**src/rtl/mobius_loader.sv**
```systemverilog
// -----------------------------------------------------------------------------
// mobius_loader
//
// Purpose:
//   Assembles an N-bit truth table from N/W consecutive W-bit words and
//   presents it, held stable, to a downstream Mobius transform. Two states:
//   FILL accepts words, FULL presents the finished vector until the consumer
//   takes it.
//
// Ports:
//   clk         single clock, all state changes on the rising edge
//   rst         synchronous active-high reset (clears state, counter, vector)
//   flush       (only with MOBIUS_LOADER_FLUSH_EN) restart the current fill
//   in_data     one truth-table word, in_data[i] -> out_vector[k*W+i]
//   in_valid    in_data is valid
//   in_ready    loader accepts a word this cycle (high exactly in FILL)
//   out_vector  assembled truth table, index 0 first
//   out_valid   out_vector complete and stable (high exactly in FULL)
//   out_ready   consumer has taken out_vector
//
// Configuration:
//   MOBIUS_LOADER_FLUSH_EN  adds the flush input. Undefined by default.
// -----------------------------------------------------------------------------
module mobius_loader #(
    parameter int N = 256,
    parameter int W = 8
) (
    input  logic         clk,
    input  logic         rst,
`ifdef MOBIUS_LOADER_FLUSH_EN
    input  logic         flush,
`endif
    input  logic [0:W-1] in_data,
    input  logic         in_valid,
    output logic         in_ready,
    output logic [0:N-1] out_vector,
    output logic         out_valid,
    input  logic         out_ready
);

    localparam int WORDS = N / W;
    localparam int CNT_W = $clog2(WORDS);
    localparam logic [CNT_W-1:0] LAST_WORD = CNT_W'(WORDS - 1);

    typedef enum logic {
        S_FILL = 1'b0,
        S_FULL = 1'b1
    } state_t;

    state_t             state_q, state_d;
    logic [CNT_W-1:0]   cnt_q,   cnt_d;
    logic [0:N-1]       vec_q,   vec_d;
    logic               flush_w;

`ifdef MOBIUS_LOADER_FLUSH_EN
    assign flush_w = flush;
`else
    assign flush_w = 1'b0;
`endif

    // NOTE: every next-state signal takes its hold value first, so no path
    // through the case leaves one unassigned and no latch is inferred.
    always_comb begin
        state_d = state_q;
        cnt_d   = cnt_q;
        vec_d   = vec_q;

        case (state_q)
            S_FILL: begin
                // Flush restarts the fill and wins over a same-edge word;
                // bits already written simply hold until overwritten.
                if (flush_w) begin
                    cnt_d = '0;
                end else if (in_valid) begin
                    // Constant-index slot decode keeps every slice static.
                    for (int k = 0; k < WORDS; k++) begin
                        if (cnt_q == CNT_W'(k)) begin
                            vec_d[k*W +: W] = in_data;
                        end
                    end
                    if (cnt_q == LAST_WORD) begin
                        cnt_d   = '0;
                        state_d = S_FULL;
                    end else begin
                        cnt_d = cnt_q + 1'b1;
                    end
                end
            end
            S_FULL: begin
                // in_valid and flush are ignored here; the vector is frozen.
                if (out_ready) begin
                    state_d = S_FILL;
                    cnt_d   = '0;
                end
            end
        endcase
    end

    // NOTE: state registers use non-blocking assignments so every flop
    // samples the pre-edge values of its peers. The vector is reset as well
    // because a cleared table after reset is part of the observable contract.
    always_ff @(posedge clk) begin
        if (rst) begin
            state_q <= S_FILL;
            cnt_q   <= '0;
            vec_q   <= '0;
        end else begin
            state_q <= state_d;
            cnt_q   <= cnt_d;
            vec_q   <= vec_d;
        end
    end

    // Handshakes decode registered state only, so neither has an input path.
    assign in_ready   = (state_q == S_FILL);
    assign out_valid  = (state_q == S_FULL);
    assign out_vector = vec_q;

endmodule

```
**config.mk**
```make
export PLATFORM = ihp-sg13g2
export DESIGN_NAME = mobius_loader
export DESIGN_NICKNAME = d
export VERILOG_FILES = /design/src/rtl/mobius_loader.sv
export SDC_FILE = /design/constraint.sdc
export NUM_CORES = 1
export LEC_CHECK = 0
export BUFFER_PORTS_ARGS = -buffer_cell sg13g2_buf_4
export CAP_MARGIN = 15
export CORE_ASPECT_RATIO = 1.1
export CORE_MARGIN = 25
export CORE_UTILIZATION = 45
export CTS_CLUSTER_SIZE = 6
export DETAILED_ROUTE_END_ITERATION = 8
export PLACE_DENSITY = 0.68
export SLEW_MARGIN = 20
export SYNTH_ARGS = -nofsm -noshare
export SYNTH_HDL_FRONTEND = slang
export SYNTH_SLANG_ARGS = --single-unit
```
**constraint.sdc**
```tcl
create_clock -name clk -period 1.7 [get_ports clk]
set_clock_uncertainty 0.05 [all_clocks]
set_input_delay 0 -clock clk [delete_from_list [all_inputs] [get_ports clk]]
set_output_delay 0 -clock clk [all_outputs]
set_load 0.03 [all_outputs]
```
==> metrics.md, run 1 <==
| Metric | Value |
|---|---|
| Number of nets in the final layout | 1601 |
| Cell Chain, Critical Path | nor2b_2 -> buf_1 -> buf_1 -> nand4_1 -> buf_1 -> mux2_1 |
| Number of max-fanout violations in the final report | 0 |
| Tmin final | 1.44 ns |
| Global-route usage over all layers | 8.79% |
| Clock slew at the register clock pins of the worst setup and hold paths | 0.02 ns |
| Sequential share of the synthesized area | 58.6% |
| FP Rows | 60 |
| Flop and latch count out of synthesis | 262 |
| Arr. time, crit path | 1.59 ns |
| Crit Path Category | register to register |
| Count of input and output buffers | 269 |
| RSZ-0062 raised after global routing | no |
| Starting density of the core | 46.1% |
| Final-layout setup total negative slack | 0 ns |
| Actual slew at the worst max-slew pin | 0.362 ns |
| GP Congestion | 0.544 |
| Global-route wire length before repair | 72400 µm |
| Max cap viols | 0 |
| WL final | 49800 µm |
| Kind of cell adding the most delay to the critical path | buffers and inverters |
| Top cell by count, worst path | sg13g2_buf_1 |
| Synthesized netlist cell count | 973 |
| Slowest cell on the critical path | sg13g2_dfrbpq_1 |
| Starting DRT DRC Count | 322 |
| Residual antenna-violating net count after detailed routing | 0 |
| Max Fclk | 694 MHz |
| Number of top-level design ports | 270 |
| Relative slew slack | 85.6% |
| Ys flop type | sg13g2_dfrbpq_1 |
| Antenna violations before repair | 0 |
| Total Die Area | 73300 µm² |
| Post-synthesis cell type count | 27 |
| Final Core Density | 63.1% |
| Power after layout | 15.3 mW |
| Area contributors post-synth | sg13g2_dfrbpq_1, sg13g2_mux2_1, sg13g2_nor2b_1, sg13g2_buf_4, sg13g2_buf_1 |
| Flop-to-flop setup slack | 0.26 ns |
| Via Count | 8141 |
| Crit end category | register |
| Clock root buffer | sg13g2_buf_8 |
| Critical path data required time | 1.85 ns |
| Post-cts resize count | 0 |
| PD cells | 511 nW/µm² |
| Post-Syn Area | 21900 µm² |
| Number of slew-limit violations in the final report | 0 |
| Area added between synthesis and finish | 36.9% |
| Antenna cells | 0 |
| Number of buffers between clock root and the deepest sink | 3 |
| # Taps | 0 |
| Worst min path class | primary input to register |
| DR WL/cell | 31.3 µm |
| Warnings, synthesis | 1 |
| Later-pin clock latency in the skew report | 0.31 ns |
| Static leakage | 1350 nW |
| Run status | completed |
| Final hold violation count | 0 |
| Number of setup buffers added after CTS | 0 |
| Clock sink total | 262 |
| Maximum number of pins on one net before global-route repair | 9 |
| Dpl cells | 1527 |
| Syn Area/Cell | 22.5 µm² |
| Critical Path Max Stage Delay | 0.23 ns |
| Total buffers and inverters traversed by the critical path | 3 |
| Core region area | 47600 µm² |
| CTS buffer count | 53 |
| TritonCTS clock tree | built |
| Placed wire-length estimate after detailed placement | 39400 µm |
| Worst voltage drop across the vdd grid | 12.5 mV |
| Final critical-path share of the clock period | 84.8% |
| Post-synth top area share | 58.6% |
| Largest area contributor in the netlist | sg13g2_dfrbpq_1 |
| Avg Vias per Cell | 5.11 |
| Count of unresolved DRC violations after routing | 0 |
| Worst-path maximum fanout | 8 |
| Detailed-routing iteration count for the pre-antenna-repair pass | 4 |
| Die span in x | 260 µm |
| Fraction of final layout cells with drive strength greater than 1 | 21.5% |
| Startpoint types | register |
| Congestion Overflow GR | 0 |
| Total of endpoints with negative setup slack in the final report | 0 |
| Non-filler instance count after layout | 1592 |
| Die Y-Extent | 281 µm |
| Number of global-route vias before repair | 9009 |
| Post-CTS Hold Buffers | 6 |
| Htree depth | 3 |
[synthesized netlist by cell type, drive strengths merged (3+ instances only)]
master,n
nor3,3
nand3,3
nand2b,3
buf,112
nand2,5
nand4,24
mux2,256
nor4,4
a221oi,3
nor2b,272
nor2,6
inv,4
dfrbpq,262
a21oi,3
[path summary, 6_finish.rpt]
path / end / cells past startpoint / from
setup / recovery: out_vector[245] / 6 / out_valid
hold / removal: out_vector[217] / 3 / in_data[1]
setup reg to reg: out_vector[245] / 6 / out_valid
hold reg to reg: out_vector[188] / 2 / out_vector[188]
[cells in the final DEF, fill, tap and decap left out]
cell                  count
sg13g2_a221oi_1           3
sg13g2_or3_1              1
sg13g2_nand3_1            3
sg13g2_a21o_1             2
sg13g2_buf_8             10
sg13g2_dfrbpq_1         262
sg13g2_nor3_1             3
sg13g2_and4_1             2
sg13g2_inv_1              4
sg13g2_nor2_1             5
sg13g2_nor2b_2            3
sg13g2_buf_16            48
sg13g2_nor2_2             1
sg13g2_nor2b_1          269
sg13g2_nand3b_1           2
sg13g2_nand2_1            5
sg13g2_o21ai_1            2
sg13g2_and2_1             2
sg13g2_buf_2              9
sg13g2_dlygate4sd3_1      7
sg13g2_nand2b_1           3
sg13g2_inv_2              1
sg13g2_tiehi            262
sg13g2_nor4_1             4
sg13g2_nand4_1           24
sg13g2_a21oi_1            3
sg13g2_buf_1            125
sg13g2_buf_4            270
sg13g2_mux2_1           256
sg13g2_or2_1              1
[tightest hold or removal path, delay by kind of cell]
family / cells / cell delay, ns
buffers and inverters: 1 / 0.06
and+or+nand+nor: 1 / 0.15
muxes: 1 / 0.14
[stage by stage]
stage	area (µm²)	hold slack [ns]	worst slack, ns
floorplan	23800	0.0409	0.606
global placement	27500	0.148	0.295
detailed placement	27500	0.144	0.272
CTS	30000	0.00258	0.263
global route	30000	0.00352	0.104
finish	30000	0.0201	0.258
[report_power, final]
part | switching, mW | internal [mW] | total (mW)
clock | 2.01 | 4.46 | 6.48
combinational | 0.302 | 0.134 | 0.437
sequential | 0.0147 | 8.40 | 8.41
[area by class of cell]
type                       instances  area, µm²
tie                              262       1900
inverter                           4       21.8
sequential                       262      12800
clock buffer                      57       2390
multi-input combinational        594       7800
fill                            2281      17600
clock inverter                     1       7.26
timing repair buffer             412       5050
[per-layer routing]
| layer | routed length, µm | track usage [%] |
|---|---|---|
| Metal2 | 26000 | 20.4 |
| Metal3 | 23400 | 15.2 |
| Metal4 | 405 | 0.104 |
| Metal5 | 0 | 0 |
[kinds of logic after synthesis]
kind of cell / after synthesis / share of synthesized area [%]
simple gates: 328 / 13.9
flops: 262 / 58.6
mux: 256 / 21.2
buf+inv: 116 / 5.77
compound gates: 10 / 0.522
other cells: 1 / 0.0331
[state kept, by name (all words and copies together), names as in the netlist]
signal      cells
out_valid       1
out_vector    256
cnt_q           5
Note: power is estimated with default switching activity, not from simulation.
==> run 2: changes to the inputs <==
--- a/config.mk
+++ b/config.mk
@@ -5,6 +5,7 @@
 export SDC_FILE = /design/constraint.sdc
 export NUM_CORES = 1
 export LEC_CHECK = 0
+export ABC_AREA = 1
 export BUFFER_PORTS_ARGS = -buffer_cell sg13g2_buf_4
 export CAP_MARGIN = 15
 export CORE_ASPECT_RATIO = 1.1
@@ -12,7 +13,7 @@
 export CORE_UTILIZATION = 45
 export CTS_CLUSTER_SIZE = 6
 export DETAILED_ROUTE_END_ITERATION = 8
-export PLACE_DENSITY = 0.68
+export PLACE_DENSITY = 0.67
 export SLEW_MARGIN = 20
 export SYNTH_ARGS = -nofsm -noshare
 export SYNTH_HDL_FRONTEND = slang
==> constraint.sdc (replaced) <==
create_clock -name clk -period 1.5 [get_ports clk]
set_clock_uncertainty 0.05 [all_clocks]
set_input_delay 0 -clock clk [delete_from_list [all_inputs] [get_ports clk]]
set_output_delay 0 -clock clk [all_outputs]
set_load 0.03 [all_outputs]
==> run 2 against run 1 <==
Core utilization increased by 0.094 points. Worst setup slack got worse by 0.14 ns. Clock-buffer cell count unchanged. Largest power group unchanged. Critical endpoint is now out_vector[159]. Clock power increased by 13%. Final cell count increased by 39%. Sequential share of layout area decreased by 2.7 points. Routed wire length increased by 18%. Register-to-register slack got worse by 0.14 ns. Fmax increased by 4.4%.
==> metrics.md, run 2 <==
| Metric | Value |
|---|---|
| Avg Vias per Cell | 5.27 (was 5.11) |
| Die span in x | 267 µm (was 260 µm) |
| Placed wire-length estimate after detailed placement | 46600 µm (was 39400 µm) |
| Detailed-routing iteration count for the pre-antenna-repair pass | 4 (unchanged) |
| Final hold violation count | 0 (unchanged) |
| GP Congestion | 0.539 (was 0.544) |
| PD cells | 551 nW/µm² (was 511 nW/µm²) |
| Static leakage | 1380 nW (was 1350 nW) |
| Area added between synthesis and finish | 37.2% (was 36.9%) |
| # Taps | 0 (unchanged) |
| TritonCTS clock tree | built (unchanged) |
| Clock root buffer | sg13g2_buf_8 (unchanged) |
| Highest-count cells in the layout ignoring fill and taps | sg13g2_nor2_1, sg13g2_buf_4, sg13g2_nand2_1 (was sg13g2_buf_4, sg13g2_nor2b_1, sg13g2_dfrbpq_1, sg13g2_tiehi, sg13g2_mux2_1) |
| Fraction of final layout cells with drive strength greater than 1 | 18.2% (was 21.5%) |
| RSZ-0062 raised after global routing | no (unchanged) |
| Total of endpoints with negative setup slack in the final report | 0 (unchanged) |
| Syn Area/Cell | 15.4 µm² (was 22.5 µm²) |
| Number of max-fanout violations in the final report | 0 (unchanged) |
| Final Core Density | 63.2% (was 63.1%) |
| Core region area | 50700 µm² (was 47600 µm²) |
| Post-Syn Area | 23400 µm² (was 21900 µm²) |
| Actual slew at the worst max-slew pin | 0.380 ns (was 0.362 ns) |
| Starting DRT DRC Count | 596 (was 322) |
| Flop and latch count out of synthesis | 262 (unchanged) |
| Most frequent cells after synthesis | sg13g2_nor2_1, sg13g2_nand2_1, sg13g2_dfrbpq_1 (was sg13g2_nor2b_1, sg13g2_dfrbpq_1, sg13g2_mux2_1) |
| Maximum number of pins on one net before global-route repair | 9 (unchanged) |
| Congestion Overflow GR | 0 (unchanged) |
| Flip-flop count of the largest register, all copies and words added | 256 (unchanged) |
| Via Count | 11.6k (was 8141) |
| Number of slew-limit violations in the final report | 0 (unchanged) |
| Power after layout | 17.6 mW (was 15.3 mW) |
| Later-pin clock latency in the skew report | 0.32 ns (was 0.31 ns) |
| Crit Path Category | register to register (unchanged) |
| Clock slew at the register clock pins of the worst setup and hold paths | 0.02 ns (about the same) |
| Number of nets in the final layout | 2217 (was 1601) |
| Area contributors post-synth | sg13g2_dfrbpq_1, sg13g2_nor2_1, sg13g2_nand3_1, sg13g2_nand2_1, sg13g2_a21oi_1 (was sg13g2_dfrbpq_1, sg13g2_mux2_1, sg13g2_nor2b_1, sg13g2_buf_4, sg13g2_buf_1) |
| Final-layout setup total negative slack | 0 ns (unchanged) |
| Amount of wire on Metal3 after detailed routing | 27400 µm (was 23400 µm) |
| Warnings, synthesis | 1 (unchanged) |
| Wire length on Metal4 | 1330 µm (was 405 µm) |
| Post-synth top area share | 54.9% (was 58.6%) |
| Tmin final | 1.38 ns (was 1.44 ns) |
| FP Rows | 62 (was 60) |
| Antenna cells | 0 (unchanged) |
| Worst-path maximum fanout | 8 (unchanged) |
| Depth of the worst hold-timing path | 5 (was 3) |
| CTS buffer count | 53 (unchanged) |
| Worst voltage drop across the vdd grid | 27.4 mV (was 12.5 mV) |
| Arr. time, crit path | 1.53 ns (was 1.59 ns) |
| Max Used Layer | Metal4 (unchanged) |
| Largest area contributor in the netlist | sg13g2_dfrbpq_1 (unchanged) |
| Number of top-level design ports | 270 (unchanged) |
| Startpoint types | register (unchanged) |
| Max Fclk | 724 MHz (was 694 MHz) |
| Synthesized netlist cell count | 1514 (was 973) |
| Htree depth | 3 (unchanged) |
| Metal2 layer wirelength in the final routing | 30100 µm (was 26000 µm) |
| Number of global-route vias before repair | 11.9k (was 9009) |
| Run status | completed (unchanged) |
| Most frequent cell after synthesis | sg13g2_nor2_1 (was sg13g2_nor2b_1) |
| Antenna violations before repair | 0 (unchanged) |
| Sequential share of the synthesized area | 54.9% (was 58.6%) |
| Relative slew slack | 84.9% (was 85.6%) |
| Crit end category | register (unchanged) |
| Min Hold Slack | 0.0990 ns (was 0.0201 ns) |
| DR WL/cell | 26.6 µm (was 31.3 µm) |
| Global-route wire length before repair | 87700 µm (was 72400 µm) |
| Clock sink total | 262 (unchanged) |
| Most common cell after layout, fill and taps aside | sg13g2_nor2_1 (was sg13g2_buf_4) |
| Die Y-Extent | 289 µm (was 281 µm) |
| Worst min path class | primary input to register (unchanged) |
| Final critical-path share of the clock period | 92.1% (was 84.8%) |
| Dpl cells | 2146 (was 1527) |
| Residual antenna-violating net count after detailed routing | 0 (unchanged) |
| Number of buffers between clock root and the deepest sink | 3 (unchanged) |
| Critical path data required time | 1.65 ns (was 1.85 ns) |
| Global-route usage over all layers | 9.75% (was 8.79%) |
| Count of input and output buffers | 269 (unchanged) |
| Count of unresolved DRC violations after routing | 0 (unchanged) |
| Total Die Area | 77200 µm² (was 73300 µm²) |
| Number of setup buffers added after CTS | 0 (unchanged) |
| Max cap viols | 0 (unchanged) |
| Flop-to-flop setup slack | 0.12 ns (was 0.26 ns) |
| Non-filler instance count after layout | 2208 (was 1592) |
| Starting density of the core | 46.0% (was 46.1%) |
| Worst r2r path cells | 9 (was 6) |
| Post-synthesis cell type count | 21 (was 27) |
| WL final | 58800 µm (was 49800 µm) |
| Ys flop type | sg13g2_dfrbpq_1 (unchanged) |
[run 2: changes by cell type after synthesis, sizes merged, moves of 7 or more]
cell / delta
a21oi: +131
buf: +28
inv: +13
mux2: -256
nand2: +275
nand2b: +7
nand3: +248
nand4: -24
nor2: +387
nor2b: -263
[run 2: path summary, 6_finish.rpt]
check                                    start               to
worst max register to register       out_valid  out_vector[159]
worst min register to register  out_vector[42]   out_vector[42]
worst min-delay path                in_data[6]  out_vector[118]
worst max-delay path                 out_valid  out_vector[159]
[run 2: timing repair]
action                                  4_1_cts  5_1_grt
gates resized for setup                       0        1
hold buffers                                  4        0
endpoints found under the setup margin        0        1
hold endpoints to repair                      6        0
[run 2: critical path: stages (launching register included)]
cell             delay [ns]
sg13g2_dfrbpq_1        0.24
sg13g2_inv_4           0.05
sg13g2_nand2_2         0.08
sg13g2_nor2b_1         0.11
sg13g2_buf_2           0.14
sg13g2_buf_1           0.17
sg13g2_buf_1           0.18
sg13g2_nand3_1         0.14
sg13g2_nand2_1         0.06
sg13g2_nor2_1          0.03
[run 2: cell type report]
class	instances	area [µm²]
Tie cell	262	1900
Clock buffer	57	2390
Multi-Input combinational cell	1094	8860
Clock inverter	1	7.26
Sequential cell	262	12800
Timing Repair Buffer	515	5940
Fill cell	2652	18700
Inverter	17	116
[run 2: per-stage QoR]
stage	instance area (µm²)	worst slack, ns
3_3_place_gp	29600	0.208
4_1_cts	32000	0.138
2_1_floorplan	25300	0.390
5_1_grt	32000	0.0136
6_report	32000	0.119
3_5_place_dp	29600	0.144
[run 2: kinds of logic after synthesis]
logic type / count (synthesis) / synth area share [%]
buffers and inverters: 157 / 7.12
flip-flops: 262 / 54.9
AND/OR/NAND/NOR: 957 / 32.5
AO/OA/AOI/OAI: 137 / 5.35
other: 1 / 0.0311
[run 2: metal layers]
layer	up-vias	GRT usage [%]
Metal5	-	0
Metal2	5238	23.1
Metal1	6227	-
Metal3	169	16.3
Metal4	0	0.319
[run 2: power by group]
group	switching [mW]	internal, mW
logic	0.508	0.237
clock network	2.29	5.06
registers	0.0238	9.53
total	2.82	14.8
